$ cat config.mk
export PLATFORM = ihp-sg13g2
export DESIGN_NAME = grant_decoder4b
export DESIGN_NICKNAME = d
export VERILOG_FILES = /design/src/rtl/grant_pkg.sv /design/src/rtl/dec2to4.sv /design/src/rtl/grant_decoder4b.sv
export SDC_FILE = /design/constraint.sdc
export NUM_CORES = 1
export LEC_CHECK = 0
export BUFFER_PORTS_ARGS = -buffer_cell sg13g2_buf_2
export CAP_MARGIN = 20
export CORE_AREA = 20 20 91 94
export DETAILED_ROUTE_END_ITERATION = 6
export DIE_AREA = 0 0 111 114
export PLACE_DENSITY = 0.5
export SYNTH_ARGS = -nofsm -noshare
export SYNTH_HDL_FRONTEND = slang
export SYNTH_SLANG_ARGS = --single-unit
$ cat constraint.sdc
create_clock -name clk -period 1.8 [get_ports clk]
set_clock_uncertainty 0.05 [all_clocks]
set_input_delay 0.18 -clock clk [delete_from_list [all_inputs] [get_ports clk]]
set_output_delay 0.18 -clock clk [all_outputs]
set_load 0.005 [all_outputs]
$ cat src/rtl/grant_pkg.sv
// Shared types and constants for the grant decoder slice: FSM encoding and widths.
package grant_pkg;

  localparam int N_REQ  = 4;
  localparam int CODE_W = 2;
  localparam int CNT_W  = 8;

  // 2'b11 is left unnamed on purpose; the FSM default arm recovers it to IDLE.
  typedef enum logic [1:0] {
    ST_IDLE  = 2'b00,
    ST_GRANT = 2'b01,
    ST_GAP   = 2'b10
  } state_e;

endpackage

$ cat src/rtl/dec2to4.sv
// Combinational code-to-one-hot decoder with enable; all-zero when en is low.
module dec2to4
  import grant_pkg::*;
(
  input  logic              en,
  input  logic [CODE_W-1:0] code,
  output logic [N_REQ-1:0]  onehot
);

  for (genvar i = 0; i < N_REQ; i++) begin : g_bit
    assign onehot[i] = en && (code == CODE_W'(i));
  end

endmodule

$ cat src/rtl/grant_decoder4b.sv
// Registered 2-to-4 grant decoder: accept a code, hold a one-hot grant for HOLD_CYCLES,
// then one dead cycle with grant_done. `define EARLY_RELEASE_EN lets done end a grant early.
module grant_decoder4b
  import grant_pkg::*;
#(
  parameter int HOLD_CYCLES = 4
) (
  input  logic              clk,
  input  logic              rst_n,
  input  logic              in_valid,
  output logic              in_ready,
  input  logic [CODE_W-1:0] in_code,
  input  logic              done,
  output logic [N_REQ-1:0]  grant,
  output logic              busy,
  output logic              grant_done
);

  localparam logic [CNT_W-1:0] HOLD_LD = CNT_W'(HOLD_CYCLES - 1);

  state_e           state;
  logic [CNT_W-1:0] cnt;
  logic [N_REQ-1:0] dec_grant;
  logic             rel;

`ifdef EARLY_RELEASE_EN
  assign rel = done;
`else
  logic unused_done;
  assign unused_done = done;
  assign rel         = 1'b0;
`endif

  dec2to4 u_dec (
    .en    (in_valid),
    .code  (in_code),
    .onehot(dec_grant)
  );

  always_ff @(posedge clk or negedge rst_n) begin
    if (!rst_n) begin
      state      <= ST_IDLE;
      cnt        <= '0;
      grant      <= '0;
      grant_done <= 1'b0;
    end else begin
      grant_done <= 1'b0;
      case (state)
        ST_IDLE: begin
          if (in_valid) begin
            grant <= dec_grant;
            cnt   <= HOLD_LD;
            state <= ST_GRANT;
          end
        end
        ST_GRANT: begin
          // Exit is tested at zero before decrementing, so the counter never wraps.
          if (cnt == '0 || rel) begin
            grant      <= '0;
            grant_done <= 1'b1;
            state      <= ST_GAP;
          end else begin
            cnt <= cnt - CNT_W'(1);
          end
        end
        ST_GAP:  state <= ST_IDLE;
        default: begin
          state <= ST_IDLE;
          grant <= '0;
        end
      endcase
    end
  end

  assign in_ready = (state == ST_IDLE);
  assign busy     = (state == ST_GRANT) || (state == ST_GAP);

endmodule

======== Yosys cells after proc, flatten, opt, wreduce, memory -nomap -nowiden ========
Cells that the tools add are included.
word-level totals
  bits in registers ....................... 15
  bits of input ports ..................... 6
  output and inout port bits .............. 7
  logic and storage cells ................. 37
operators by class
  $add $sub $neg .......................... 1
  eq/ne operators ......................... 8
  multiplexer cells ....................... 11
  bitwise operators ....................... 1
  reduce and logical (&&, ||, !) cells .... 12
operators by type and width
  kind                                                  number
  2-to-1 mux 8 bit                                      2
  one-hot mux 8 bit (2 select lines)                    1
  one-hot mux 4 bit (3 select lines)                    1
  logical NOT 8 bit                                     1
  2-to-1 mux 4 bit                                      2
  subtractor 8 x 1 -> 8 bit (second input constant)     1
  equality test 2 bit (second input constant)           3
  inequality test 2 bit (second input constant)         3
  AND reduction 3 bit                                   2
  equality test 2 x 1 -> 1 bit (second input constant)  2
  logical AND 1 bit                                     4
  logical NOT 2 bit                                     2
  2-to-1 mux 2 bit                                      2
  one-hot mux 2 bit (2 select lines)                    1
  2-to-1 mux 1 bit                                      2
  AND reduction 2 bit                                   1
  nonzero test 2 bit                                    1
  logical OR 1 bit                                      1
  inverter 1 bit                                        1

======== Depth between registers and ports, before layout ========
Gate-level depths: netlist (run 1).
  word-level depth ........................ 4
  mapped depth ............................ 5
  depth with buffers taken out ............ 4

======== By module ========
From an unflattened synthesis (run 1), not the netlist that was laid out.
second synthesis, totals
  cells, all modules ...................... 85
  area, all modules ....................... 1,451.5 um2
by module, submodules not included
  module           times used  cells an instance  area an instance (um2)  seq. area each (um2)
  grant_decoder4b  1           79                 1,389.8                 734.8
  dec2to4          1           6                  61.7                    0.0

======== Worst setup path after synthesis (run 1) ========
OpenSTA, ideal clock, no wires.
  path kind ............................... register to register
  from .................................... reg state[1]
  to ...................................... reg cnt[5]
  library setup time ...................... 0.122 ns
  arrival time ............................ 0.776 ns
  path slack .............................. 0.852 ns
  stages on the path, launching flop included .. 5
  buffers on the path ..................... 0
  period minus slack after synthesis ...... 0.948 ns
  cell sequence ........................... dfrbpq_1 nand2b_2 or4_1 nor3_1 mux2_1
on the way
  cells in the longest elaborated chain, start to end .. 3
ends and longest elaborated chain
  what                                                                   line                   source
  start: declaration                                                     grant_decoder4b.sv:21  state_e state;
  start signal: assignment                                               grant_decoder4b.sv:42  state <= ST_IDLE;
  start signal: assignment                                               grant_decoder4b.sv:53  state <= ST_GRANT;
  start signal: assignment                                               grant_decoder4b.sv:61  state <= ST_GAP;
  equality test 2 x 1 -> 1 bit or logical NOT 2 bit (tied branches)      grant_decoder4b.sv:48  case (state)
  inequality test 2 bit (no line) or nonzero test 2 bit (tied branches)  --
  AND reduction 3 bit (no line)                                          --
  end signal: assignment                                                 grant_decoder4b.sv:63  cnt <= cnt - CNT_W'(1);
  end: declaration                                                       grant_decoder4b.sv:22  logic [CNT_W-1:0] cnt;
Parallel ways exist; a longest one is shown, timed or not.
A chain may end at the register's enable or synchronous reset.

======== Worst setup path in the final report (run 1) ========
Same ends and word-level chain as after synthesis.

==> impl_metrics.json, run 1 <==
{
  "power_switching_uw": 303,
  "antenna_found_initial": 0,
  "synth_seq_cells": 15,
  "htreeDepth": 2,
  "ir_drop_mv": 2.19,
  "core_area_sq_mm": 0.00480,
  "cts_setup_buffers": 0,
  "gp_congestion": 0.474,
  "slew_headroom_pct": 91.6,
  "cts_tree": "built",
  "fp.dieW_um": 111,
  "finalWirelength_um": 2420,
  "overflow": 0,
  "clock_sinks": 15,
  "dp_hpwl_um": 1750,
  "grt_pass1_vias": 682,
  "final_cell_mix": "15 x dfrbpq_1, 11 x nor2_1, 11 x buf_2",
  "insertion_delay_ps": 180,
  "path_buf_inv": 0,
  "cp_top_family": "simple AND/OR/NAND/NOR gates",
  "cap_violations": 0,
  "final_nets": 109,
  "wl_metal4_um": 27,
  "drcViolationCount": 0,
  "initial_core_util_pct": 30.2,
  "port_buffers": 11,
  "critical-path-max-stage-delay_ps": 240,
  "p_per_area_mw_per_mm2": 697,
  "grt_pass1_wl_um": 4000,
  "drv_fanout": 0,
  "p_clk_share_pct": 16.7,
  "fin_crit_sh_pct": 58.4,
  "syn_avg_cell_area_sq_um": 17.2,
  "synth_warnings": 1,
  "tap_cells": 0,
  "switching_share_pct": 26.9,
  "vias": 650,
  "core.rowCount": 18,
  "leakage_nw": 206,
  "mostFrequentLayoutCell": "dfrbpq_1",
  "crit_slowest_cell": "dfrbpq_1",
  "worstMarginPinSlew_ps": 212,
  "clock.fmax_ghz": 0.951,
  "seqPwrFrac_pct": 55.0,
  "worstHoldPathType": "input port to asynchronous set/reset pin",
  "io_pins": 13,
  "wl_metal3_um": 1270,
  "intPower_uw": 823,
  "path_depth": 4,
  "drive_above_1_share_pct": 26.5,
  "fp.dieH_um": 114,
  "setup_viol_count_final": 0,
  "crit_required_ps": 1810,
  "grt.total_usage_pct": 2.94,
  "grt_max_degree": 9,
  "syn_to_final_growth_pct": 11.7,
  "critPathMaxFanout": 7,
  "comb_power_share_pct": 28.3,
  "via_per_inst": 6.37,
  "wl_per_cell_um": 23.7,
  "maxSlewViolCount": 0,
  "postCtsHoldBufs": 0,
  "rsz0062_at_grt": "false",
  "syn-cell-area_sq_mm": 0.00145,
  "critPathCaptureType": "register",
  "crit_type": "register to register",
  "max-clock-path-buffers": 2,
  "post_cts_resized": 0,
  "cts_buffers": 5,
  "outcome": "complete, no violations",
  "rr_worst_depth": 4,
  "drtIter0Drc": 28,
  "n_antenna_cell": 0,
  "fin_crit_ps": 1050,
  "power.total_mw": 1.13,
  "syn_nets": 90,
  "die_area_sq_mm": 0.0127,
  "yosysUniqueCellTypes": 25,
  "path_clk_slew_ps": 40,
  "final_hold_viol_count": 0,
  "drt-pass1-iter-count": 3,
  "path_cells": "nand2b_2 -> or4_1 -> nor3_1 -> mux2_1",
  "drt-metal2-wl_um": 1120,
  "cts_root_buffer": "buf_4",
  "ant_nets": 0,
  "ys_seq_area_share_pct": 50.8,
  "postSynthCellCount": 84,
  "critPathLaunchType": "register",
  "setup_tns_ps": 0,
  "worstPathArrival_ps": 1070
}
## kinds of logic (layout without fill, tap and decap cells)
family          after synthesis  count (layout)  synth area share, %
compound gates               13              13                 8.52
xor+xnor                      1               1                 1.00
buf+inv                       2              20                 2.01
flops                        15              15                 50.8
mux                           2               2                 2.51
simple gates                 51              51                 35.2
## registers in the layout (all words and copies together), names as in the netlist
register    flops
grant_done      1
state           2
cnt             8
grant           4
## per-layer routing
metal	up-vias	part of all wire, %	GRT usage, %
Metal1	342	-	-
Metal2	304	46	6.56
Metal3	4	52	5.34
Metal4	0	1.1	0
Metal5	-	0	0
## worst register-to-register path, stage by stage, from the launching register on
cell	delay, ps
dfrbpq_1	240
nand2b_2	150
or4_1	180
nor3_1	120
mux2_1	190
## synthesized netlist by cell type
cell type	number	share of area [%]
nor2b_1	1	0.63
nor4_1	1	0.75
nand3_1	9	5.6
a21oi_1	4	2.5
mux2_1	2	2.5
and2_1	1	0.63
nand2b_1	3	1.9
buf_8	1	1.6
o21ai_1	8	5.0
or4_1	1	1.0
nor2_1	11	5.5
nand2_2	1	0.75
dfrbpq_1	15	51
or2_1	1	0.63
nand2_1	7	3.5
nand2b_2	6	6.0
xor2_1	1	1.0
a221oi_1	1	1.0
or4_2	1	1.1
or3_1	1	0.88
nand3b_1	2	1.8
nor4_2	1	1.5
inv_1	1	0.38
nor3_1	2	1.3
nor2b_2	2	1.8
## through the flow
step	hold slack, ps	area, sq um	utilization (%)	cells	setup WS, ps
final	208	1620	33.7	102	748
after global routing	209	1620	33.7	102	697
after CTS	202	1620	33.7	102	749
after global placement	245	1540	32.0	96	767
after detailed placement	254	1540	32.0	96	773
after floorplan	227	1450	-	84	852
## power groups by stage
stage | sequential [mW] | clock (mW) | combinational [mW]
4_1_cts | 0.621 | 0.194 | 0.323
3_3_place_gp | 0.625 | 0 | 0.320
2_1_floorplan | 0.614 | 0 | 0.241
5_1_grt | 0.629 | 0.207 | 0.354
3_5_place_dp | 0.625 | 0 | 0.320
6_report | 0.620 | 0.188 | 0.319
## area by class of cell
type	count	area (sq um)
multi-input cells	67	684
fillers	318	3180
clock inverters	1	5.44
flip-flops and latches	15	735
clock buffers	5	72.6
inverters	1	5.44
repair buffers	13	114
## final timing paths
path                                           start              endpoint  slack, ps
worst min register to register  grant[2]$_DFFE_PN0P_  grant[2]$_DFFE_PN0P_        260
min in group clk                            in_valid  state[0]$_DFFE_PN0P_        210
worst min-delay path                           rst_n    cnt[5]$_DFFE_PN0P_        210
worst max register to register  state[1]$_DFFE_PN0P_    cnt[5]$_DFFE_PN0P_        750
max in group asynchronous                      rst_n    cnt[7]$_DFFE_PN0P_       1200
worst max-delay path            state[1]$_DFFE_PN0P_    cnt[5]$_DFFE_PN0P_        750
No activity file was read; power rests on OpenSTA's default activity.
==> inputs of run 2 (changes only) <==
--- a/config.mk
+++ b/config.mk
@@ -5,12 +5,13 @@
 export SDC_FILE = /design/constraint.sdc
 export NUM_CORES = 1
 export LEC_CHECK = 0
+export ABC_AREA = 1
 export BUFFER_PORTS_ARGS = -buffer_cell sg13g2_buf_2
 export CAP_MARGIN = 20
-export CORE_AREA = 20 20 91 94
+export CORE_AREA = 20 20 89 92
 export DETAILED_ROUTE_END_ITERATION = 6
-export DIE_AREA = 0 0 111 114
-export PLACE_DENSITY = 0.5
+export DIE_AREA = 0 0 109 112
+export PLACE_DENSITY = 0.52
 export SYNTH_ARGS = -nofsm -noshare
 export SYNTH_HDL_FRONTEND = slang
 export SYNTH_SLANG_ARGS = --single-unit
==> constraint.sdc (replaced) <==
create_clock -name clk -period 0.9 [get_ports clk]
set_clock_uncertainty 0.05 [all_clocks]
set_input_delay 0.09 -clock clk [delete_from_list [all_inputs] [get_ports clk]]
set_output_delay 0.09 -clock clk [all_outputs]
set_load 0.005 [all_outputs]
==> impl_metrics.json, run 2 <==
{
  "fp.dieH_um": 112,
  "critical-path-max-stage-delay_ps": 200,
  "path_cells": "nor2_2 -> nand3_1 -> nor3_2 -> nand3_1 -> nand2_2 -> buf_2 -> nand2_2 -> nand2_1 -> nand2_1",
  "clock_sinks": 15,
  "setup_viol_count_final": 15,
  "intPower_mw": 1.01,
  "p_per_area_mw_per_mm2": 678,
  "drtIter0Drc": 24,
  "fp.dieW_um": 109,
  "fin_crit_ps": 1060,
  "critPathMaxFanout": 4,
  "largest_reg_flops": 8,
  "port_buffers": 11,
  "vias": 693,
  "ir_drop_mv": 10.3,
  "fin_crit_sh_pct": 118,
  "leakage_nw": 188,
  "path_buf_inv": 1,
  "placed_area_sq_mm": 0.00161,
  "grt_pass1_wl_um": 4110,
  "final_area_sq_mm": 0.00174,
  "via_per_inst": 5.41,
  "stdcell_count": 128,
  "switching_share_pct": 14.3,
  "cts_tree": "built",
  "syn_avg_cell_area_sq_um": 15.7,
  "regMostFlops": "cnt",
  "rsz0062_at_grt": "true",
  "drt-metal2-wl_um": 1170,
  "p_clk_share_pct": 24.8,
  "syn-cell-area_sq_mm": 0.00137,
  "outcome": "finished with violations",
  "crit_type": "register to register",
  "wl_per_cell_um": 18.6,
  "regToRegSetupSlack_ps": -160,
  "max-clock-path-buffers": 2,
  "synthFlopType": "dfrbpq_1",
  "dp_cells": 117,
  "seqPwrFrac_pct": 73.3,
  "dp_slack_ps": -200,
  "initial_core_util_pct": 29.3,
  "dp_hpwl_um": 1880,
  "drcViolationCount": 0,
  "synth_warnings": 1,
  "core_area_sq_mm": 0.00467,
  "path_clk_slew_ps": 60,
  "ant_nets": 0,
  "cp_top_family": "simple AND/OR/NAND/NOR gates",
  "final_cell_mix": "24 x nand2_1, 20 x buf_2, 18 x buf_1",
  "fin_ws_ps": -161,
  "violations": "setup timing",
  "die_area_sq_mm": 0.0122,
  "synth_area_leaders": "dfrbpq_1 54%, nand2_1 14%, nand3_1 6.6%",
  "n_antenna_cell": 0,
  "grt.total_usage_pct": 3.14,
  "worstHoldPathType": "input port to register",
  "comb_power_share_pct": 1.9,
  "crit_required_ps": 930,
  "power.total_mw": 1.18,
  "antenna_found_initial": 0,
  "core.rowCount": 18,
  "yosysTopAreaCell": "dfrbpq_1",
  "mostFrequentLayoutCell": "nand2_1",
  "cts_root_buffer": "buf_2",
  "wl_metal4_um": 12,
  "io_pins": 13,
  "postSynthCellCount": 87,
  "maxSlewViolCount": 0,
  "final_hold_viol_count": 0,
  "grt_max_degree": 9,
  "syn_nets": 93,
  "final_nets": 133,
  "clock.fmax_ghz": 0.942,
  "slew_headroom_pct": 95.2,
  "finalWirelength_um": 2380,
  "grt_pass1_vias": 711,
  "gp_congestion": 0.534,
  "synth.most_common_cell": "nand2_1",
  "synth_seq_cells": 15,
  "worstMarginPinSlew_ps": 120,
  "nFillCells": 317,
  "yosysUniqueCellTypes": 17,
  "syn_to_final_growth_pct": 27.1,
  "overflow": 0,
  "hold_ws_ps": 55.3,
  "postCtsHoldBufs": 0,
  "critPathLaunchType": "register",
  "worstPathArrival_ps": 1090,
  "power_switching_uw": 169,
  "reg_top3": "cnt x8, grant x4, state x2",
  "critPathCaptureType": "register",
  "cts_buffers": 5,
  "htreeDepth": 2,
  "wl_metal3_um": 1200,
  "netlist.area_leader.share_pct": 53.8,
  "drt-pass1-iter-count": 4,
  "cap_violations": 0,
  "ys_top_cells_by_count": "26 x nand2_1, 15 x dfrbpq_1, 10 x inv_1, 10 x nand3_1, 5 x nand4_1",
  "crit_slowest_cell": "dfrbpq_2",
  "tap_cells": 0,
  "drive_above_1_share_pct": 28.9,
  "drv_fanout": 0,
  "ys_seq_area_share_pct": 53.8,
  "insertion_delay_ps": 190
}
run 2: changes by cell type after synthesis, moves of 3 or more:
cell      before  now
a21oi_1        4    1
inv_1          1   10
nand2_1        7   26
nand2_2        1    4
nand2b_2       6    0
nand4_1        0    5
nor2_1        11    2
o21ai_1        8    2
xnor2_1        0    3
run 2: path summary, 6_finish.rpt:
check / start / end / depth (start not counted)
setup / recovery: cnt[1]$_DFFE_PN0P_ / cnt[1]$_DFFE_PN0P_ / 9
setup reg to reg: cnt[1]$_DFFE_PN0P_ / cnt[1]$_DFFE_PN0P_ / 9
hold reg to reg: grant[3]$_DFFE_PN0P_ / grant[3]$_DFFE_PN0P_ / 2
min in group asynchronous: rst_n / cnt[5]$_DFFE_PN0P_ / 1
hold / removal: in_code[0] / grant[3]$_DFFE_PN0P_ / 3
max in group asynchronous: rst_n / grant_done$_DFF_PN0_ / 2
run 2: kinds of logic after synthesis:
kind of cell | count (synthesis) | share of synthesized area (%)
and+or+nand+nor | 54 | 34.3
DFF | 15 | 53.8
xor gates and xnor gates | 4 | 4.25
AOI/OAI and AO/OA | 3 | 1.99
buffers and inverters | 11 | 5.71
run 2: per-layer routing:
metal | track usage (%) | vias to the layer above | part of all wire [%]
Metal1 | - | 372 | -
Metal2 | 7.15 | 317 | 49
Metal3 | 5.58 | 4 | 50
Metal4 | 0 | 0 | 0.50
Metal5 | 0 | - | 0
run 2: power by group through the flow:
stage                     logic (mW)  registers (mW)  clock network [mW]
after global routing          0.0245           0.860               0.340
after detailed placement      0.0223           0.874                   0
after CTS                     0.0224           0.862               0.305
after floorplan              0.00184           0.875                   0
after global placement        0.0217           0.874                   0
final                         0.0220           0.863               0.292
run 2: cell type report:
type | count | area (sq um) | share of cell area (%)
Timing Repair Buffer | 34 | 305 | 17.6
Multi-Input combinational cell | 61 | 564 | 32.5
Clock inverter | 1 | 5.44 | 0.313
Clock buffer | 7 | 59.9 | 3.45
Sequential cell | 15 | 742 | 42.7
Inverter | 10 | 59.9 | 3.45
run 2: tightest hold or removal path: cells and delay by family:
kind,cells,cell delay (ps)
and+or+nand+nor,2,100
buffers and inverters,1,70
run 2: through the flow:
step / utilization (%) / setup TNS [ps]
after floorplan: - / -3200
after global placement: 34.4 / -1390
after detailed placement: 34.4 / -2270
after CTS: 36.4 / -2260
after global routing: 37.2 / -3890
final: 37.2 / -1830
run 2: what timing repair did:
item | CTS | global route
pin swaps | 1 | 2
setup buffers | 4 | 1
setup endpoints to repair | 16 | 16
gates resized for setup | 2 | 10
